The PDK used here is ASAP7 with modified .lib files: the timing, capacitance and power values were changed, while the .lef, .gds and wire RC files are unchanged. All results below are for the modified .lib, and differ from what the original PDK gives.

==> src/rtl/common_types_pkg.sv <==
// Shared types and AXI constants used by the boot copier and its bus interface.
package common_types_pkg;

    // Copier control states: one word moves through AR -> R -> AW_W -> B per pass.
    typedef enum logic [2:0] {
        ST_IDLE = 3'd0,
        ST_AR   = 3'd1,
        ST_R    = 3'd2,
        ST_AW_W = 3'd3,
        ST_B    = 3'd4,
        ST_DONE = 3'd5
    } copier_state_e;

    localparam logic [1:0] RESP_OKAY   = 2'b00;
    localparam logic [1:0] RESP_SLVERR = 2'b10;

    // Every beat is a full 32-bit word.
    localparam logic [2:0] AXSIZE_4B   = 3'b010;

endpackage

==> src/rtl/axi_bus_if.sv <==
// Single-beat AXI bus bundle (32-bit address/data, 4-bit IDs) between a controller and the interconnect mux.
interface axi_bus_if;
    logic        arvalid;
    logic        arready;
    logic [31:0] araddr;
    logic [3:0]  arid;
    logic [7:0]  arlen;
    logic [2:0]  arsize;

    logic        rvalid;
    logic        rready;
    logic [31:0] rdata;
    logic [1:0]  rresp;
    logic [3:0]  rid;
    logic        rlast;

    logic        awvalid;
    logic        awready;
    logic [31:0] awaddr;
    logic [3:0]  awid;
    logic [7:0]  awlen;
    logic [2:0]  awsize;

    logic        wvalid;
    logic        wready;
    logic [31:0] wdata;
    logic [3:0]  wstrb;
    logic        wlast;

    logic        bvalid;
    logic        bready;
    logic [1:0]  bresp;
    logic [3:0]  bid;

    modport controller_to_mux (
        output arvalid, araddr, arid, arlen, arsize,
        input  arready,
        input  rvalid, rdata, rresp, rid, rlast,
        output rready,
        output awvalid, awaddr, awid, awlen, awsize,
        input  awready,
        output wvalid, wdata, wstrb, wlast,
        input  wready,
        input  bvalid, bresp, bid,
        output bready
    );
endinterface

==> src/rtl/axi_boot_copier.sv <==
// Copies word_count 32-bit words from flash (SRC_BASE) to RAM (DST_BASE), one AXI
// transaction at a time: read a word, write it back out, wait for the write response.
module axi_boot_copier
    import common_types_pkg::*;
#(
    parameter logic [31:0] SRC_BASE = 32'h9000_0000,
    parameter logic [31:0] DST_BASE = 32'h0000_0000,
    parameter logic [3:0]  COPY_ID  = 4'd1
) (
    input  logic                 clk,
    input  logic                 nrst,
    axi_bus_if.controller_to_mux abif,
    input  logic                 start,
    input  logic [15:0]          word_count,
    output logic                 busy,
    output logic                 done,
    output logic                 error
);

    copier_state_e state_q, state_d;
    logic [31:0]   src_q, src_d;
    logic [31:0]   dst_q, dst_d;
    logic [15:0]   idx_q, idx_d;
    logic [15:0]   count_q, count_d;
    logic [31:0]   hold_q, hold_d;
    logic          error_q, error_d;
    // Record which of the two write-side handshakes already happened in AW_W.
    logic          aw_done_q, aw_done_d;
    logic          w_done_q, w_done_d;
    logic          aw_fin, w_fin;

    // Response IDs and rlast carry nothing for a single-ID, single-beat master.
    logic          unused_resp_fields;
    assign unused_resp_fields = ^{abif.rid, abif.bid, abif.rlast};

    // State and datapath registers; everything returns to zero on reset.
    always_ff @(posedge clk or negedge nrst) begin
        if (!nrst) begin
            state_q   <= ST_IDLE;
            src_q     <= '0;
            dst_q     <= '0;
            idx_q     <= '0;
            count_q   <= '0;
            hold_q    <= '0;
            error_q   <= 1'b0;
            aw_done_q <= 1'b0;
            w_done_q  <= 1'b0;
        end else begin
            state_q   <= state_d;
            src_q     <= src_d;
            dst_q     <= dst_d;
            idx_q     <= idx_d;
            count_q   <= count_d;
            hold_q    <= hold_d;
            error_q   <= error_d;
            aw_done_q <= aw_done_d;
            w_done_q  <= w_done_d;
        end
    end

    // Next-state and register updates for the copy sequence.
    always_comb begin
        state_d   = state_q;
        src_d     = src_q;
        dst_d     = dst_q;
        idx_d     = idx_q;
        count_d   = count_q;
        hold_d    = hold_q;
        error_d   = error_q;
        aw_done_d = aw_done_q;
        w_done_d  = w_done_q;
        aw_fin    = aw_done_q | abif.awready;
        w_fin     = w_done_q | abif.wready;

        case (state_q)
            ST_IDLE: begin
                if (start) begin
                    count_d = word_count;
                    src_d   = SRC_BASE;
                    dst_d   = DST_BASE;
                    idx_d   = '0;
                    error_d = 1'b0;
                    state_d = (word_count == 16'd0) ? ST_DONE : ST_AR;
                end
            end
            ST_AR: begin
                if (abif.arready) state_d = ST_R;
            end
            ST_R: begin
                if (abif.rvalid) begin
                    hold_d = abif.rdata;
                    if (abif.rresp != RESP_OKAY) begin
                        error_d = 1'b1;
                        state_d = ST_DONE;
                    end else begin
                        state_d = ST_AW_W;
                    end
                end
            end
            ST_AW_W: begin
                // Leave only when both channels have handshaken, in whatever order.
                if (aw_fin && w_fin) begin
                    aw_done_d = 1'b0;
                    w_done_d  = 1'b0;
                    state_d   = ST_B;
                end else begin
                    aw_done_d = aw_fin;
                    w_done_d  = w_fin;
                end
            end
            ST_B: begin
                if (abif.bvalid) begin
                    if (abif.bresp != RESP_OKAY) begin
                        error_d = 1'b1;
                        state_d = ST_DONE;
                    end else begin
                        idx_d   = idx_q + 16'd1;
                        src_d   = src_q + 32'd4;
                        dst_d   = dst_q + 32'd4;
                        state_d = (idx_q + 16'd1 == count_q) ? ST_DONE : ST_AR;
                    end
                end
            end
            ST_DONE: begin
                state_d = ST_IDLE;
            end
            default: begin
                state_d = ST_IDLE;
            end
        endcase
    end

    assign busy  = (state_q != ST_IDLE);
    assign done  = (state_q == ST_DONE);
    assign error = error_q;

    assign abif.arvalid = (state_q == ST_AR);
    assign abif.araddr  = src_q;
    assign abif.arid    = COPY_ID;
    assign abif.arlen   = 8'd0;
    assign abif.arsize  = AXSIZE_4B;

    assign abif.rready  = (state_q == ST_R);

    assign abif.awvalid = (state_q == ST_AW_W) && !aw_done_q;
    assign abif.awaddr  = dst_q;
    assign abif.awid    = COPY_ID;
    assign abif.awlen   = 8'd0;
    assign abif.awsize  = AXSIZE_4B;

    assign abif.wvalid  = (state_q == ST_AW_W) && !w_done_q;
    assign abif.wdata   = hold_q;
    assign abif.wstrb   = 4'hF;
    assign abif.wlast   = 1'b1;

    assign abif.bready  = (state_q == ST_B);

endmodule
==> src/flat_wrapper.sv <==
// flat-port wrapper written by rule: the top's interface ports become plain ports
module axi_boot_copier_flat import common_types_pkg::*;
#(
    parameter logic [31:0] SRC_BASE = 32'h9000_0000,
    parameter logic [31:0] DST_BASE = 32'h0000_0000,
    parameter logic [3:0]  COPY_ID  = 4'd1
)
  (clk, nrst, start, word_count, busy, done, error, abif_arvalid, abif_araddr, abif_arid, abif_arlen, abif_arsize, abif_arready, abif_rvalid, abif_rdata, abif_rresp, abif_rid, abif_rlast, abif_rready, abif_awvalid, abif_awaddr, abif_awid, abif_awlen, abif_awsize, abif_awready, abif_wvalid, abif_wdata, abif_wstrb, abif_wlast, abif_wready, abif_bvalid, abif_bresp, abif_bid, abif_bready);
  axi_bus_if abif_i ();
  input  logic clk;
  input  logic nrst;
  input  logic start;
  input  logic [15:0] word_count;
  output logic busy;
  output logic done;
  output logic error;
  output wire logic [$bits(abif_i.arvalid)-1:0] abif_arvalid;
  output wire logic [$bits(abif_i.araddr)-1:0] abif_araddr;
  output wire logic [$bits(abif_i.arid)-1:0] abif_arid;
  output wire logic [$bits(abif_i.arlen)-1:0] abif_arlen;
  output wire logic [$bits(abif_i.arsize)-1:0] abif_arsize;
  input wire logic [$bits(abif_i.arready)-1:0] abif_arready;
  input wire logic [$bits(abif_i.rvalid)-1:0] abif_rvalid;
  input wire logic [$bits(abif_i.rdata)-1:0] abif_rdata;
  input wire logic [$bits(abif_i.rresp)-1:0] abif_rresp;
  input wire logic [$bits(abif_i.rid)-1:0] abif_rid;
  input wire logic [$bits(abif_i.rlast)-1:0] abif_rlast;
  output wire logic [$bits(abif_i.rready)-1:0] abif_rready;
  output wire logic [$bits(abif_i.awvalid)-1:0] abif_awvalid;
  output wire logic [$bits(abif_i.awaddr)-1:0] abif_awaddr;
  output wire logic [$bits(abif_i.awid)-1:0] abif_awid;
  output wire logic [$bits(abif_i.awlen)-1:0] abif_awlen;
  output wire logic [$bits(abif_i.awsize)-1:0] abif_awsize;
  input wire logic [$bits(abif_i.awready)-1:0] abif_awready;
  output wire logic [$bits(abif_i.wvalid)-1:0] abif_wvalid;
  output wire logic [$bits(abif_i.wdata)-1:0] abif_wdata;
  output wire logic [$bits(abif_i.wstrb)-1:0] abif_wstrb;
  output wire logic [$bits(abif_i.wlast)-1:0] abif_wlast;
  input wire logic [$bits(abif_i.wready)-1:0] abif_wready;
  input wire logic [$bits(abif_i.bvalid)-1:0] abif_bvalid;
  input wire logic [$bits(abif_i.bresp)-1:0] abif_bresp;
  input wire logic [$bits(abif_i.bid)-1:0] abif_bid;
  output wire logic [$bits(abif_i.bready)-1:0] abif_bready;
  assign abif_arvalid = abif_i.arvalid;
  assign abif_araddr = abif_i.araddr;
  assign abif_arid = abif_i.arid;
  assign abif_arlen = abif_i.arlen;
  assign abif_arsize = abif_i.arsize;
  assign abif_i.arready = abif_arready;
  assign abif_i.rvalid = abif_rvalid;
  assign abif_i.rdata = abif_rdata;
  assign abif_i.rresp = abif_rresp;
  assign abif_i.rid = abif_rid;
  assign abif_i.rlast = abif_rlast;
  assign abif_rready = abif_i.rready;
  assign abif_awvalid = abif_i.awvalid;
  assign abif_awaddr = abif_i.awaddr;
  assign abif_awid = abif_i.awid;
  assign abif_awlen = abif_i.awlen;
  assign abif_awsize = abif_i.awsize;
  assign abif_i.awready = abif_awready;
  assign abif_wvalid = abif_i.wvalid;
  assign abif_wdata = abif_i.wdata;
  assign abif_wstrb = abif_i.wstrb;
  assign abif_wlast = abif_i.wlast;
  assign abif_i.wready = abif_wready;
  assign abif_i.bvalid = abif_bvalid;
  assign abif_i.bresp = abif_bresp;
  assign abif_i.bid = abif_bid;
  assign abif_bready = abif_i.bready;
  axi_boot_copier #(.SRC_BASE(SRC_BASE), .DST_BASE(DST_BASE), .COPY_ID(COPY_ID)) u_core (.clk(clk), .nrst(nrst), .abif(abif_i), .start(start), .word_count(word_count), .busy(busy), .done(done), .error(error));
endmodule
==> config.mk <==
export PLATFORM = asap7
export DESIGN_NAME = axi_boot_copier_flat
export DESIGN_NICKNAME = d
export VERILOG_FILES = /design/src/rtl/common_types_pkg.sv /design/src/rtl/axi_bus_if.sv /design/src/rtl/axi_boot_copier.sv /design/src/flat_wrapper.sv
export SDC_FILE = /design/constraint.sdc
export NUM_CORES = 1
export LEC_CHECK = 0
export BC_NLDM_LIB_FILES = /design/modified/asap7sc7p5t_AO_RVT_FF_nldm_211120.lib /design/modified/asap7sc7p5t_INVBUF_RVT_FF_nldm_220122.lib /design/modified/asap7sc7p5t_OA_RVT_FF_nldm_211120.lib /design/modified/asap7sc7p5t_SIMPLE_RVT_FF_nldm_211120.lib /design/modified/asap7sc7p5t_SEQ_RVT_FF_nldm_220123.lib
export BUFFER_PORTS_ARGS = -buffer_cell BUFx2_ASAP7_75t_R
export CORE_MARGIN = 1
export CORE_UTILIZATION = 35
export CORNER = BC
export DETAILED_ROUTE_END_ITERATION = 12
export HOLD_SLACK_MARGIN = 3.0
export PLACE_DENSITY = 0.63
export SLEW_MARGIN = 5
export SYNTH_ARGS = -nofsm -noshare
export SYNTH_HDL_FRONTEND = slang
export SYNTH_SLANG_ARGS = --single-unit
==> constraint.sdc <==
# times in ps, capacitances in fF
create_clock -name clk -period 630 [get_ports clk]
set_input_delay 94.5 -clock clk [delete_from_list [all_inputs] [get_ports clk]]
set_output_delay 94.5 -clock clk [all_outputs]
set_load 2 [all_outputs]
==> asap7_excerpts/config.mk <==
# Some lines of asap7/config.mk
# A value set with ?= is a default, which the design's own settings replace.
export DONT_USE_CELLS          = *x1p*_ASAP7* *xp*_ASAP7*
export DONT_USE_CELLS          += SDF* ICG*
export IO_PLACER_H             ?= M4
export IO_PLACER_V             ?= M5
export MIN_ROUTING_LAYER       ?= M2
export MIN_CLK_ROUTING_LAYER   ?= M4
export MAX_ROUTING_LAYER       ?= M7
==> asap7_excerpts/tech.lef <==
# Some lines of asap7/lef/asap7_tech_1x_201209.lef
LAYER M1
  TYPE ROUTING ;
  DIRECTION VERTICAL ;
  PITCH 0.036 ;
  WIDTH 0.018 ;
END M1
LAYER M2
  TYPE ROUTING ;
  DIRECTION HORIZONTAL ;
  WIDTH 0.018 ;
  PITCH 0.045 0.036 ;
END M2
LAYER M3
  TYPE ROUTING ;
  DIRECTION VERTICAL ;
  PITCH 0.036 ;
  WIDTH 0.018 ;
END M3
LAYER M4
  TYPE ROUTING ;
  DIRECTION HORIZONTAL ;
  PITCH 0.048 ;
  WIDTH 0.024 ;
END M4
LAYER M5
  TYPE ROUTING ;
  DIRECTION VERTICAL ;
  PITCH 0.048 ;
  WIDTH 0.024 ;
END M5
LAYER M6
  TYPE ROUTING ;
  DIRECTION HORIZONTAL ;
  PITCH 0.064 ;
  WIDTH 0.032 ;
END M6
LAYER M7
  TYPE ROUTING ;
  DIRECTION VERTICAL ;
  PITCH 0.064 ;
  WIDTH 0.032 ;
  TYPE ROUTING ;
  DIRECTION VERTICAL ;
END M7
# Some lines of asap7/lef/asap7sc7p5t_28_R_1x_220121a.lef
SITE asap7sc7p5t
  CLASS CORE ;
  SIZE 0.054 BY 0.270 ;
END asap7sc7p5t
==> asap7_excerpts/setRC.tcl <==
# Some lines of asap7/setRC.tcl
# kohm/um and fF/um, for estimates until the routed wires are extracted.
set_layer_rc -layer M2 -resistance 4.62311E-02 -capacitance 1.84542E-01
set_layer_rc -layer M3 -resistance 3.63251E-02 -capacitance 1.53955E-01
set_layer_rc -layer M4 -resistance 2.03083E-02 -capacitance 1.89434E-01
set_layer_rc -layer M5 -resistance 1.93005E-02 -capacitance 1.71593E-01
set_layer_rc -layer M6 -resistance 1.18619E-02 -capacitance 1.76146E-01
set_layer_rc -layer M7 -resistance 1.25311E-02 -capacitance 1.47030E-01
set_wire_rc -signal -resistance 3.23151E-02 -capacitance 1.73323E-01
set_wire_rc -clock -resistance 5.13971E-02 -capacitance 1.44549E-01
==> asap7_excerpts/modified/cells.lib <==
/* modified .lib: these are not the original PDK's values */
/* Excerpt of the modified library that the flow read. It holds, for a selection of cell families,
   the type with the most total area after synthesis of run 1. It also covers part of the worst
   setup path after synthesis of run 1. Delay tables are given for some arcs of that path, cut to
   the rows and columns near its slews and loads. Where several tables fit an arc's edges, the
   slowest sets its delay; tables that set no delay on this path are left out. The other tables are
   samples, cut to their first index points. Units and nominal conditions, the same in each file,
   are given once. Other cells, attributes and tables are omitted. */
/* /design/modified/asap7sc7p5t_AO_RVT_FF_nldm_211120.lib (modified) */
library (asap7sc7p5t_AO_RVT_FF_nldm_211120) {
  delay_model : table_lookup;
  capacitive_load_unit (1,ff);
  leakage_power_unit : "1pW";
  time_unit : "1ps";
  voltage_unit : "1V";
  nom_voltage : 0.77;
  lu_table_template (delay_template_7x7_x1) {
    variable_1 : input_net_transition;
    variable_2 : total_output_net_capacitance;
  }
  power_lut_template (power_template_7x7_x1) {
    variable_1 : input_transition_time;
    variable_2 : total_output_net_capacitance;
  }
  cell (AO21x1_ASAP7_75t_R) {
    area : 0.08748;
    leakage_power () {
      value : 59.0509;
    }
    pin (Y) {
      direction : output;
      function : "(A1 * A2) + (B)";
      max_capacitance : 46.08;
      timing () {
        related_pin : "A1";
        timing_sense : positive_unate;
        timing_type : combinational;
        cell_rise (delay_template_7x7_x1) {
          index_1 ("5, 10, 20");
          index_2 ("0.72, 1.44");
          values ( \
            "12.5516, 14.8671", \
            "13.4453, 15.7646", \
            "14.925, 17.2868" \
          );
        }
      }
      internal_power () {
        related_pin : "B";
        when : "(!A1 * !A2)";
        rise_power (power_template_7x7_x1) {
          index_1 ("5, 10, 20");
          index_2 ("0.72, 1.44, 2.88");
          values ( \
            "0.0697553, 0.0730369, 0.0758828", \
            "0.0664059, 0.0691062, 0.0720518", \
            "0.0644448, 0.0668926, 0.0700034" \
          );
        }
      }
    }
    pin (A1) {
      direction : input;
      capacitance : 0.713009;
      rise_capacitance : 0.713009;
      fall_capacitance : 0.703337;
    }
    pin (A2) {
      direction : input;
      capacitance : 0.729299;
      rise_capacitance : 0.729299;
      fall_capacitance : 0.729101;
    }
    pin (B) {
      direction : input;
      capacitance : 0.729632;
      rise_capacitance : 0.720841;
      fall_capacitance : 0.729632;
    }
  }
}
/* /design/modified/asap7sc7p5t_INVBUF_RVT_FF_nldm_220122.lib (modified) */
library (asap7sc7p5t_INVBUF_RVT_FF_nldm_211120) {
  lu_table_template (delay_template_7x7_x1) {
    variable_1 : input_net_transition;
    variable_2 : total_output_net_capacitance;
  }
  cell (BUFx2_ASAP7_75t_R) {
    area : 0.0729;
    leakage_power () {
      value : 69.5829;
    }
    pin (Y) {
      direction : output;
      function : "A";
      max_capacitance : 92.16;
      timing () {
        related_pin : "A";
        timing_sense : positive_unate;
        timing_type : combinational;
        cell_rise (delay_template_7x7_x1) {
          index_1 ("5, 10");
          index_2 ("5.76, 11.52, 23.04");
          values ( \
            "13.4728, 18.9048, 29.5833", \
            "14.5498, 19.9809, 30.6564" \
          );
        }
      }
    }
    pin (A) {
      direction : input;
      capacitance : 0.582812;
      rise_capacitance : 0.582812;
      fall_capacitance : 0.582473;
    }
  }
  cell (INVx1_ASAP7_75t_R) {
    area : 0.04374;
    leakage_power () {
      value : 32.6162;
    }
    pin (Y) {
      direction : output;
      function : "!A";
      max_capacitance : 46.08;
      timing () {
        related_pin : "A";
        timing_sense : negative_unate;
        timing_type : combinational;
        cell_rise (delay_template_7x7_x1) {
          index_1 ("5, 10");
          index_2 ("0.72, 1.44, 2.88");
          values ( \
            "4.32437, 5.96865, 9.18842", \
            "5.55498, 7.36882, 10.5741" \
          );
        }
      }
    }
    pin (A) {
      direction : input;
      capacitance : 0.895668;
      rise_capacitance : 0.895618;
      fall_capacitance : 0.895668;
    }
  }
}
/* /design/modified/asap7sc7p5t_OA_RVT_FF_nldm_211120.lib (modified) */
library (asap7sc7p5t_OA_RVT_FF_nldm_211120) {
  lu_table_template (delay_template_7x7_x1) {
    variable_1 : input_net_transition;
    variable_2 : total_output_net_capacitance;
  }
  cell (OA31x2_ASAP7_75t_R) {
    area : 0.2187;
    pin (Y) {
      direction : output;
      function : "(A1 * B1) + (A2 * B1) + (A3 * B1)";
      max_capacitance : 92.16;
      timing () {
        related_pin : "B1";
        timing_sense : positive_unate;
        timing_type : combinational;
        when : "(A1 * !A2 * !A3)";
        cell_fall (delay_template_7x7_x1) {
          index_1 ("5, 10");
          index_2 ("2.88, 5.76, 11.52");
          values ( \
            "18.3585, 22.2738, 28.7689", \
            "19.8217, 23.7396, 30.2381" \
          );
        }
      }
    }
    pin (A1) {
      direction : input;
      capacitance : 1.39691;
      rise_capacitance : 1.37099;
      fall_capacitance : 1.39691;
    }
    pin (A2) {
      direction : input;
      capacitance : 1.40307;
      rise_capacitance : 1.38031;
      fall_capacitance : 1.40307;
    }
    pin (A3) {
      direction : input;
      capacitance : 1.65693;
      rise_capacitance : 1.65693;
      fall_capacitance : 1.65465;
    }
    pin (B1) {
      direction : input;
      capacitance : 0.795315;
      rise_capacitance : 0.795315;
      fall_capacitance : 0.784555;
    }
  }
  cell (OAI21x1_ASAP7_75t_R) {
    area : 0.11664;
    leakage_power () {
      value : 74.1754;
    }
    pin (Y) {
      direction : output;
      function : "(!A1 * !A2) + (!B)";
      max_capacitance : 46.08;
    }
    pin (A1) {
      direction : input;
      capacitance : 1.77207;
      rise_capacitance : 1.77207;
      fall_capacitance : 1.75164;
    }
    pin (A2) {
      direction : input;
      capacitance : 1.54286;
      rise_capacitance : 1.54098;
      fall_capacitance : 1.54286;
    }
    pin (B) {
      direction : input;
      capacitance : 1.97181;
      rise_capacitance : 1.97093;
      fall_capacitance : 1.97181;
    }
  }
}
/* /design/modified/asap7sc7p5t_SIMPLE_RVT_FF_nldm_211120.lib (modified) */
library (asap7sc7p5t_SIMPLE_RVT_FF_nldm_250407) {
  lu_table_template (delay_template_7x7) {
    variable_1 : input_net_transition;
    variable_2 : total_output_net_capacitance;
  }
  power_lut_template (power_template_7x7) {
    variable_1 : input_transition_time;
    variable_2 : total_output_net_capacitance;
  }
  cell (AND2x2_ASAP7_75t_R) {
    area : 0.08748;
    pin (Y) {
      direction : output;
      function : "(A * B)";
      max_capacitance : 92.16;
      timing () {
        related_pin : "B";
        timing_sense : positive_unate;
        timing_type : combinational;
        cell_rise (delay_template_7x7) {
          index_1 ("5, 10");
          index_2 ("1.44, 2.88");
          values ( \
            "10.4779, 12.2861", \
            "11.5253, 13.3257" \
          );
        }
      }
    }
    pin (A) {
      direction : input;
      capacitance : 0.706909;
      rise_capacitance : 0.706909;
      fall_capacitance : 0.692795;
    }
    pin (B) {
      direction : input;
      capacitance : 0.721264;
      rise_capacitance : 0.720174;
      fall_capacitance : 0.721264;
    }
  }
  cell (AND3x1_ASAP7_75t_R) {
    area : 0.08748;
    cell_leakage_power : 63.8375;
    leakage_power () {
      value : 63.8375;
    }
    pin (Y) {
      direction : output;
      function : "(A * B * C)";
      max_capacitance : 46.08;
    }
    pin (A) {
      direction : input;
      capacitance : 0.816653;
      rise_capacitance : 0.815527;
      fall_capacitance : 0.816653;
    }
    pin (B) {
      direction : input;
      capacitance : 0.765559;
      rise_capacitance : 0.765559;
      fall_capacitance : 0.751595;
    }
    pin (C) {
      direction : input;
      capacitance : 0.806771;
      rise_capacitance : 0.806771;
      fall_capacitance : 0.791848;
    }
  }
  cell (NAND2x1_ASAP7_75t_R) {
    area : 0.08748;
    cell_leakage_power : 43.0835;
    leakage_power () {
      value : 43.0835;
    }
    pin (Y) {
      direction : output;
      function : "(!A) + (!B)";
      max_capacitance : 46.08;
      timing () {
        related_pin : "B";
        timing_sense : negative_unate;
        timing_type : combinational;
        cell_fall (delay_template_7x7) {
          index_1 ("10, 20, 40");
          index_2 ("0.72, 1.44");
          values ( \
            "4.41237, 5.71326", \
            "5.34379, 7.07066", \
            "6.39983, 8.71731" \
          );
        }
      }
    }
    pin (A) {
      direction : input;
      capacitance : 1.11135;
      rise_capacitance : 1.11135;
      fall_capacitance : 1.07667;
    }
    pin (B) {
      direction : input;
      capacitance : 1.11297;
      rise_capacitance : 1.11131;
      fall_capacitance : 1.11297;
    }
  }
  cell (NOR2x1_ASAP7_75t_R) {
    area : 0.08748;
    cell_leakage_power : 35.3221;
    leakage_power () {
      value : 35.3221;
    }
    pin (Y) {
      direction : output;
      function : "(!A * !B)";
      max_capacitance : 46.08;
      timing () {
        related_pin : "A";
        timing_sense : negative_unate;
        timing_type : combinational;
        cell_rise (delay_template_7x7) {
          index_1 ("5, 10");
          index_2 ("0.72, 1.44, 2.88");
          values ( \
            "7.48223, 9.5654, 13.6398", \
            "8.8262, 10.9759, 15.0707" \
          );
        }
      }
    }
    pin (A) {
      direction : input;
      capacitance : 1.11123;
      rise_capacitance : 1.07381;
      fall_capacitance : 1.11123;
    }
    pin (B) {
      direction : input;
      capacitance : 1.12627;
      rise_capacitance : 1.12627;
      fall_capacitance : 1.12427;
    }
  }
  cell (OR3x1_ASAP7_75t_R) {
    area : 0.08748;
    cell_leakage_power : 79.3593;
    leakage_power () {
      value : 79.3593;
    }
    pin (Y) {
      direction : output;
      function : "(A) + (B) + (C)";
      max_capacitance : 46.08;
    }
    pin (A) {
      direction : input;
      capacitance : 0.92171;
      rise_capacitance : 0.92171;
      fall_capacitance : 0.919978;
    }
    pin (B) {
      direction : input;
      capacitance : 0.864594;
      rise_capacitance : 0.848059;
      fall_capacitance : 0.864594;
    }
    pin (C) {
      direction : input;
      capacitance : 0.911238;
      rise_capacitance : 0.89276;
      fall_capacitance : 0.911238;
    }
  }
  cell (OR4x1_ASAP7_75t_R) {
    area : 0.10206;
    pin (Y) {
      direction : output;
      function : "(A) + (B) + (C) + (D)";
      max_capacitance : 46.08;
      timing () {
        related_pin : "D";
        timing_sense : positive_unate;
        timing_type : combinational;
        cell_fall (delay_template_7x7) {
          index_1 ("20, 40");
          index_2 ("0.72, 1.44");
          values ( \
            "24.1674, 26.676", \
            "26.235, 28.7969" \
          );
        }
      }
    }
    pin (A) {
      direction : input;
      capacitance : 0.926271;
      rise_capacitance : 0.926271;
      fall_capacitance : 0.924086;
    }
    pin (B) {
      direction : input;
      capacitance : 0.865239;
      rise_capacitance : 0.849023;
      fall_capacitance : 0.865239;
    }
    pin (C) {
      direction : input;
      capacitance : 0.863391;
      rise_capacitance : 0.845529;
      fall_capacitance : 0.863391;
    }
    pin (D) {
      direction : input;
      capacitance : 0.888925;
      rise_capacitance : 0.869505;
      fall_capacitance : 0.888925;
    }
  }
  cell (OR5x1_ASAP7_75t_R) {
    area : 0.11664;
    pin (Y) {
      direction : output;
      function : "(A) + (B) + (C) + (D) + (E)";
      max_capacitance : 46.08;
      timing () {
        related_pin : "E";
        timing_sense : positive_unate;
        timing_type : combinational;
        cell_fall (delay_template_7x7) {
          index_1 ("20, 40");
          index_2 ("2.88, 5.76, 11.52");
          values ( \
            "36.6473, 44.0264, 56.8442", \
            "38.7334, 46.14, 58.9647" \
          );
        }
      }
    }
    pin (A) {
      direction : input;
      capacitance : 0.799949;
      rise_capacitance : 0.799949;
      fall_capacitance : 0.797265;
    }
    pin (B) {
      direction : input;
      capacitance : 0.736694;
      rise_capacitance : 0.720628;
      fall_capacitance : 0.736694;
    }
    pin (C) {
      direction : input;
      capacitance : 0.733868;
      rise_capacitance : 0.717023;
      fall_capacitance : 0.733868;
    }
    pin (D) {
      direction : input;
      capacitance : 0.734441;
      rise_capacitance : 0.716287;
      fall_capacitance : 0.734441;
    }
    pin (E) {
      direction : input;
      capacitance : 0.791925;
      rise_capacitance : 0.772615;
      fall_capacitance : 0.791925;
    }
  }
  cell (TIEHIx1_ASAP7_75t_R) {
    area : 0.04374;
    cell_leakage_power : 0.665931;
    leakage_power () {
      value : 0.665931;
    }
    pin (H) {
      direction : output;
      function : "1";
    }
  }
  cell (XNOR2x2_ASAP7_75t_R) {
    area : 0.16038;
    cell_leakage_power : 152.821;
    leakage_power () {
      value : 152.821;
    }
    pin (Y) {
      direction : output;
      function : "(A * B) + (!A * !B)";
      max_capacitance : 92.16;
      timing () {
        related_pin : "B";
        timing_sense : non_unate;
        timing_type : combinational;
        cell_rise (delay_template_7x7) {
          index_1 ("10, 20");
          index_2 ("1.44, 2.88");
          values ( \
            "13.9187, 15.369", \
            "15.6047, 17.0541" \
          );
        }
      }
      internal_power () {
        related_pin : "B";
        rise_power (power_template_7x7) {
          index_1 ("5, 10, 20");
          index_2 ("1.44, 2.88, 5.76");
          values ( \
            "1.16595, 1.18435, 1.19996", \
            "1.15481, 1.17211, 1.18868", \
            "1.14806, 1.1657, 1.18243" \
          );
        }
      }
    }
    pin (A) {
      direction : input;
      capacitance : 1.29869;
      rise_capacitance : 1.291;
      fall_capacitance : 1.29869;
    }
    pin (B) {
      direction : input;
      capacitance : 1.21721;
      rise_capacitance : 1.21721;
      fall_capacitance : 1.10186;
    }
  }
}
/* /design/modified/asap7sc7p5t_SEQ_RVT_FF_nldm_220123.lib (modified) */
library (asap7sc7p5t_SEQ_RVT_FF_nldm_220123) {
  lu_table_template (delay_template_7x7) {
    variable_1 : input_net_transition;
    variable_2 : total_output_net_capacitance;
  }
  power_lut_template (passive_power_template_7x1) {
    variable_1 : input_transition_time;
  }
  cell (DFFASRHQNx1_ASAP7_75t_R) {
    area : 0.37908;
    leakage_power () {
      value : 135.376;
    }
    pin (QN) {
      direction : output;
      function : "IQN";
      max_capacitance : 46.08;
      timing () {
        related_pin : "CLK";
        timing_sense : non_unate;
        timing_type : rising_edge;
        cell_rise (delay_template_7x7) {
          index_1 ("5, 10, 20");
          index_2 ("0.72, 1.44, 2.88");
          values ( \
            "43.2244, 47.3567, 54.1773", \
            "44.997, 49.1412, 55.9651", \
            "48.1652, 52.3098, 59.1331" \
          );
        }
      }
    }
    pin (CLK) {
      direction : input;
      capacitance : 0.649066;
      rise_capacitance : 0.649066;
      fall_capacitance : 0.648816;
      internal_power () {
        when : "(!D * !RESETN * !SETN * !QN)";
        rise_power (passive_power_template_7x1) {
          index_1 ("5, 10, 20");
          values ( \
            "0.2007, 0.197796, 0.194983" \
          );
        }
      }
    }
    pin (D) {
      direction : input;
      capacitance : 0.804223;
      rise_capacitance : 0.804223;
      fall_capacitance : 0.800459;
    }
    pin (RESETN) {
      direction : input;
      capacitance : 1.03575;
      rise_capacitance : 1.03575;
      fall_capacitance : 1.03239;
    }
    pin (SETN) {
      direction : input;
      capacitance : 1.50215;
      rise_capacitance : 1.49912;
      fall_capacitance : 1.50215;
    }
    ff (IQN,IQNN) {
      clear : "!SETN";
      clocked_on : "CLK";
      next_state : "!D";
      preset : "!RESETN";
    }
  }
}
(results with the modified .lib)
Cells and area after synthesis of run 1, for the excerpt's cell types
{ "synth_cell_usage": {"columns": ["lib_cell", "count", "total_area_um2"], "rows": [
  ["DFFASRHQNx1", 130, 49.280],
  ["XNOR2x2", 45, 7.217],
  ["AO21x1", 71, 6.211],
  ["BUFx2", 84, 6.124],
  ["INVx1", 118, 5.161],
  ["NOR2x1", 49, 4.287],
  ["OR3x1", 42, 3.674],
  ["AND3x1", 39, 3.412],
  ["OAI21x1", 29, 3.383],
  ["OR4x1", 31, 3.164],
  ["AND2x2", 34, 2.974],
  ["NAND2x1", 24, 2.100],
  ["OR5x1", 14, 1.633],
  ["OA31x2", 2, 0.437],
  ["TIEHIx1", 1, 0.044],
  ["other types (16)", 78, 8.690],
  ["all cells", 791, 107.790]
]} }

Worst setup path after synthesis of run 1, arc by arc
No wires, ideal clock.
{ "synth_path_start": {"kind": "input to register", "port_arrival_ps": 94.5} }
{ "synth_arcs": {"columns": ["lib_cell", "pins", "edge_in_out", "input_transition_ps", "load_fF", "cell_delay_ps", "out_arrival_ps"], "rows": [
  ["BUFx2", "A to Y", "rise to rise", 0.0, 7.82, 14.3, 108.8],
  ["NAND2x1", "B to Y", "rise to fall", 18.2, 1.41, 6.8, 115.6],
  ["OA31x2", "B1 to Y", "fall to fall", 8.7, 6.39, 24.1, 139.7],
  ["OR3x1", "C to Y", "fall to fall", 18.2, 6.07, 32.2, 171.8],
  ["OR5x1", "E to Y", "fall to fall", 29.7, 6.71, 47.2, 219.0],
  ["OR4x1", "D to Y", "fall to fall", 35.6, 1.10, 27.1, 246.1],
  ["XNOR2x2", "B to Y", "fall to rise", 10.8, 0.72, 13.3, 259.5],
  ["AND2x2", "B to Y", "rise to rise", 4.5, 0.80, 9.6, 269.0]
]} }
{ "synth_capture": {"t_arrival_ps": 269.0, "required_time_ps": 613.0, "setup_slack_ps": 344.0} }

(results with the modified .lib)
==> out/results.tsv, run 1 <==
metric	value	unit
Post-CTS Resized	0	
maximum VDD drop	2.83	mV
Max Root-Sink Buffers	2	
CP peak stage delay	115	ps
crit path from	u_core.state_q[2]$_DFFE_PN0P_	
register share of total power	29.4	%
multi-input logic area	46.9	um^2
Clock transition at path regs	9	ps
status	complete, no violations	
Final HPWL DP	1.70	mm
CTS sink cnt	130	
I/O Buffers	159	
DRC viols	0	
Max-Cap Viols	0	
fill count	1573	
final instance area	131	um^2
synthesis-to-finish area growth	21.2	%
Skew-Pair Late Insertion Delay	45	ps
diode count	0	
Comb pwr share	43.4	%
Die Ht	19.5	um
Final setup viols	0	
DR WL/cell	1.95	um
sequential area share after synthesis	45.7	%
Worst Path Max Fanout	17	
first-pass GRT wire length	3.67	mm
hold_ws	52.0	ps
Core Rows	64	
leading area contributor after synthesis	DFFASRHQNx1	
R2R cell count	7	
cts bufs inserted	17	
Tcrit/Tclk final	56.9	%
vias	7735	
Final Hold Fails	0	
Internal	0.000643	W
Worst Setup Slack, final	271	ps
average size of a mapped cell	0.136	um^2
switching share of power	50.9	%
CP Cell Sequence	INVx1 > AND2x2 > BUFx2	
RSZ-0062 raised after global routing	false	
clock power share	27.3	%
share of layout cells above drive strength 1	29.2	%
CTS tree	done	
Rel. slew slack	13.9	%
ys async rst share	100	%
FF/Latch Area	49.3	um^2
pre-CTS setup slack	300	ps
Syn Inst Count	791	
synth warn	1	
reg2reg start	u_core.state_q[2]$_DFFE_PN0P_	
gr usage total	7.47	%
ys flop type	DFFASRHQNx1	
First DRT Iteration DRCs	220	
Worst Path Arrival	264	ps
GP Congestion	0.540	
non-filler cells, final	1192	
Placed Instances	1160	
Post-Route WL	2.33	mm
Hold WC Path Type	input pin to async pin	
DP Area	124	um^2
Worst EP required	536	ps
top cells by count, synth	DFFASRHQNx1, INVx1, BUFx2	
Post-DRT Antenna Nets	0	
Yosys reg bits	130	
cts hold-fix bufs	0	
share of the synthesized area in the top cell type	45.7	%
Final min period	359	ps
PwrDens	10000	nW/um^2
TritonRoute pass-1 iters	3	
WS Path Type	flop to output port	
Final Skew	4.00	ps
post-synthesis cell type count	31	
crit end category	output port	
CTS Root Cell	BUFx4	
final slew viol count	0	
Setup TNS	0	ps
Tightest Pin Transition	275	ps
Ports	208	
Worst R2R End	u_core.abif.araddr[27]$_DFFE_PN0P_	
flop2flop setup slack	295	ps
vias in the first global route	7207	
Worst path slowest cell	DFFASRHQNx1	
die area	382	um^2
vias per cell	6.49	
fmax	2790	MHz
Synth area leaders	DFFASRHQNx1, XNOR2x2, AO21x1	
Mapped Area	108	um^2
Pleak	52.9	nW
Core Region	302	um^2
grt total ovfl	0	
count leader, synth	DFFASRHQNx1	
H-tree depth	4	
Startpoint Class	flop	
# nets final	1120	
setup bufs post-CTS	0	
pin count of the biggest net entering global routing	72	
switching power	0.000666	W
initial core utilization	35.7	%
DIE WIDTH	19.5	um
==> worst max-delay path by stage <==
stage | to | depth (start not counted)
6_report | abif_bready | 3
3_5_place_dp | u_core.abif.araddr[27]$_DFFE_PN0P_ | 7
5_1_grt | abif_bready | 3
3_3_place_gp | u_core.abif.araddr[27]$_DFFE_PN0P_ | 7
2_1_floorplan | u_core.abif.awaddr[29]$_DFFE_PN0P_ | 8
4_1_cts | abif_bready | 3
==> layer usage <==
| metal | routed length (um) | vias up | GRT usage [%] |
|---|---|---|---|
| M2 | 951 | 4280 | 17.7 |
| M3 | 1050 | 454 | 13.9 |
| M7 | 0 | - | 0 |
| M5 | 80 | 0 | 2.24 |
| M1 | - | 2910 | - |
| M6 | 0 | 0 | 0 |
| M4 | 238 | 91 | 2.99 |
==> through the flow <==
stage	total power, W	utilization (%)
2_1_floorplan	0.000842	-
3_3_place_gp	0.000949	41.1
3_5_place_dp	0.000955	41.1
4_1_cts	0.00132	43.2
5_1_grt	0.00136	43.2
6_report	0.00131	43.2
==> worst max-delay path: cells and delay by family (launching register included) <==
family,cells,cell delay [ps]
simple gates,1,25
flops,1,115
buf+inv,2,74
==> flip-flops by register name, indices dropped and copies added (netlist names) <==
register and count:
u_core.state_q 3, u_core.abif.awaddr 30, u_core.idx_q 16, u_core.w_done_q 1, u_core.abif.araddr 30, u_core.error 1
u_core.aw_done_q 1, u_core.abif.wdata 32, u_core.count_q 16
==> cell families (layout without fill, tap and decap cells) <==
kind of cell    Yosys count  count (layout)  share of synthesized area [%]
other cells               2             169                         0.0812
flops                   130             130                           45.7
simple gates            268             268                           23.0
buf+inv                 205             311                           10.7
compound gates          140             140                           13.6
xor+xnor                 46              46                           6.84
==> cell type report <==
class                           count  share of cell area (%)
Tie cell                          169                    5.66
Tap cell                          128                    2.86
Clock inverter                     12                    1.57
Clock buffer                       20                    3.31
Multi-Input combinational cell    454                    35.9
Sequential cell                   130                    37.7
Timing Repair Buffer              161                    9.05
Inverter                          118                    3.95
==> cell usage in the layout, fill, tap and decap left out, types with 4 or more instances in the layout <==
cell type	Yosys	layout
AOI21x1	8	8
OR2x2	20	20
XNOR2x2	45	45
BUFx10	0	16
OR4x1	31	31
AND5x1	7	7
INVx1	118	118
AO22x1	4	4
OAI22x1	7	7
AND2x2	34	34
INVx5	0	5
OR5x1	14	14
NAND2x1	24	24
NOR2x1	49	49
CKINVDCx5p33	0	4
AND4x1	5	5
OAI21x1	29	29
AND3x1	39	39
BUFx2	84	159
TIELOx1	1	30
TIEHIx1	1	139
AO21x1	71	71
DFFASRHQNx1	130	130
OR3x1	42	42
OA21x2	11	11
==> power by group through the flow <==
stage                     clock, W  combinational [W]  sequential, W
final                     0.000357           0.000568       0.000385
after global routing      0.000372           0.000598       0.000393
after CTS                 0.000362           0.000570       0.000385
after detailed placement         0           0.000567       0.000388
after global placement           0           0.000564       0.000386
after floorplan                  0           0.000513       0.000329
(Power assumes the default switching activity.)
==> inputs of run 2 (changes only) <==
--- a/config.mk
+++ b/config.mk
@@ -5,6 +5,7 @@
 export SDC_FILE = /design/constraint.sdc
 export NUM_CORES = 1
 export LEC_CHECK = 0
+export ABC_AREA = 1
 export BC_NLDM_LIB_FILES = /design/modified/asap7sc7p5t_AO_RVT_FF_nldm_211120.lib /design/modified/asap7sc7p5t_INVBUF_RVT_FF_nldm_220122.lib /design/modified/asap7sc7p5t_OA_RVT_FF_nldm_211120.lib /design/modified/asap7sc7p5t_SIMPLE_RVT_FF_nldm_211120.lib /design/modified/asap7sc7p5t_SEQ_RVT_FF_nldm_220123.lib
 export BUFFER_PORTS_ARGS = -buffer_cell BUFx2_ASAP7_75t_R
 export CORE_MARGIN = 1
@@ -12,7 +13,7 @@
 export CORNER = BC
 export DETAILED_ROUTE_END_ITERATION = 12
 export HOLD_SLACK_MARGIN = 3.0
-export PLACE_DENSITY = 0.63
+export PLACE_DENSITY = 0.62
 export SLEW_MARGIN = 5
 export SYNTH_ARGS = -nofsm -noshare
 export SYNTH_HDL_FRONTEND = slang
==> constraint.sdc (replaced) <==
# times in ps, capacitances in fF
create_clock -name clk -period 330 [get_ports clk]
set_input_delay 49.5 -clock clk [delete_from_list [all_inputs] [get_ports clk]]
set_output_delay 49.5 -clock clk [all_outputs]
set_load 2 [all_outputs]
(results with the modified .lib)
==> out/results.tsv, run 2 <==
metric	value	unit
status	complete, no violations	
Synth area leaders	DFFASRHQNx1, AND3x1, AO21x1	
setup bufs post-CTS	0	
Pleak	56.2	nW
Buf/Inv on CP	2	
Worst Path Max Fanout	16	
CTS Root Cell	BUFx4	
Max-Cap Viols	0	
Routed M4 length	315	um
leading area contributor after synthesis	DFFASRHQNx1	
Yosys reg bits	130	
TritonRoute pass-1 iters	3	
initial core utilization	35.2	%
# nets final	1197	
Worst path slowest cell	DFFASRHQNx1	
fill count	1691	
DIE WIDTH	19.9	um
maximum VDD drop	5.60	mV
crit end category	output port	
Startpoint Class	flop	
Final HPWL DP	1.91	mm
CP peak stage delay	71	ps
Final Hold Fails	0	
adder-cell area share of the yosys netlist	0	%
count leader, synth	INVx1	
Core Rows	66	
crit-path leading delay family	flip-flops	
H-tree depth	4	
cts hold-fix bufs	0	
Core Region	319	um^2
switching share of power	48.3	%
average size of a mapped cell	0.134	um^2
clock power share	32.6	%
Setup TNS	0	ps
Skew-Pair Late Insertion Delay	44	ps
WL M2	1.04	mm
most frequent cells in the layout	BUFx2, TIEHIx1, INVx1	
CTS sink cnt	130	
non-filler cells, final	1273	
vias in the first global route	7680	
pin count of the biggest net entering global routing	46	
ys flop type	DFFASRHQNx1	
CTS tree	done	
simple-gate share of the synthesized area	25.6	%
main combinational cell family by area after synthesis	simple AND/OR/NAND/NOR gates	
Max Root-Sink Buffers	2	
first-pass GRT wire length	3.96	mm
PwrDens	15900	nW/um^2
Post-DRT Antenna Nets	0	
CP Cell Sequence	INVx1 > AND3x1 > BUFx2	
diode count	0	
Internal	0.00113	W
WS Path Type	flop to output port	
Hold WC Path Type	input pin to flop	
Comb pwr share	43.9	%
Ports	208	
Syn Inst Count	839	
Clock transition at path regs	11	ps
reg2reg start	u_core.state_q[0]$_DFFE_PN0P_	
register share of total power	23.5	%
post-synthesis cell type count	36	
vias	8274	
flop2flop setup slack	76	ps
routed wl M3	1.12	mm
DR WL/cell	2.01	um
Final setup viols	0	
First DRT Iteration DRCs	172	
Final min period	258	ps
DRC viols	0	
Placed Instances	1241	
gr usage total	7.94	%
Final Skew	3.89	ps
crit path from	u_core.state_q[1]$_DFFE_PN0P_	
Post-CTS Resized	0	
RSZ-0062 raised after global routing	false	
Die Ht	19.9	um
Rel. slew slack	52.9	%
max reg flops	32	
Mapped Area	112	um^2
hold_ws	14.5	ps
grt total ovfl	0	
top cells by count, synth	INVx1, DFFASRHQNx1, AND3x1	
vias per cell	6.50	
synth warn	1	
most common cell after layout, fill and taps aside	BUFx2	
Worst EP required	281	ps
Worst Path Arrival	208	ps
switching power	0.00105	W
final slew viol count	0	
I/O Buffers	159	
post-synthesis compound-gate area fraction	14.0	%
Tightest Pin Transition	151	ps
Tcrit/Tclk final	78.2	%
Min-Delay Startpoint	word_count[3]	
final core utilization	43.0	%
Post-Route WL	2.56	mm
GP Congestion	0.536	
post-synthesis xor/xnor area fraction	5.86	%
sequential area share after synthesis	43.9	%
ys async rst share	100	%
cts bufs inserted	17	
share of the synthesized area in the top cell type	43.9	%
share of layout cells above drive strength 1	28.1	%
synthesis-to-finish area growth	22.2	%
fmax	3880	MHz
die area	396	um^2
==> run 2: cell types whose count changed after synthesis, sizes merged, moves of 24 or more <==
cell	before	now
INV	118	145
OR3	42	4
XOR2	1	41
AND3	39	121
OR4	31	7
NAND2	24	52
XNOR2	45	0
==> run 2: final cells by class <==
| class | count | area [um^2] | share of cell area, % |
|---|---|---|---|
| Clock buffer | 25 | 5.41 | 3.95 |
| Clock inverter | 7 | 0.612 | 0.447 |
| Inverter | 145 | 6.58 | 4.80 |
| Multi-Input combinational cell | 493 | 51.0 | 37.2 |
| Sequential cell | 130 | 49.3 | 36.0 |
| Tap cell | 132 | 3.85 | 2.81 |
| Tie cell | 169 | 7.39 | 5.39 |
| Timing Repair Buffer | 172 | 12.9 | 9.42 |
==> run 2: metal layers <==
layer	part of all wire (%)	global-route usage, %	up-vias
M7	0	0	-
M6	0	0	0
M5	3.1	2.03	0
M4	12	3.34	91
M3	44	14.6	482
M2	41	19.2	4593
M1	-	-	3108
==> run 2: kinds of logic (layout without fill, tap and decap cells) <==
| kind of cell | count (synthesis) | in the layout |
|---|---|---|
| xor gates and xnor gates | 41 | 41 |
| AOI/OAI and AO/OA | 152 | 152 |
| and+or+nand+nor | 300 | 300 |
| buffers and inverters | 214 | 349 |
| other | 2 | 169 |
| DFF | 130 | 130 |
==> run 2: power by group through the flow <==
stage | Clock (W) | Combinational, W | Sequential (W)
global placement | 0 | 0.000956 | 0.000518
global route | 0.000738 | 0.00101 | 0.000523
detailed placement | 0 | 0.000959 | 0.000520
finish | 0.000711 | 0.000957 | 0.000514
floorplan | 0 | 0.000765 | 0.000500
CTS | 0.000720 | 0.000964 | 0.000516
==> run 2: per-stage QoR <==
stage                     setup WS (ps)  power, W  area, um^2
after floorplan                     109   0.00126         119
after global placement             83.2   0.00147         131
after detailed placement           81.8   0.00148         131
after CTS                          74.6   0.00220         137
after global routing               64.9   0.00227         137
final                              72.0   0.00218         137
==> run 2: final timing paths <==
kind / endpoint / cells after the start
worst max-delay path: abif_rready / 3
worst min-delay path: u_core.count_q[3]$_DFFE_PN0P_ / 2
worst max register to register: u_core.abif.araddr[7]$_DFFE_PN0P_ / 7
worst min register to register: u_core.abif.awaddr[30]$_DFFE_PN0P_ / 1
max in group asynchronous: u_core.abif.awaddr[19]$_DFFE_PN0P_ / 2
min in group asynchronous: u_core.abif.wdata[16]$_DFFE_PN0P_ / 1
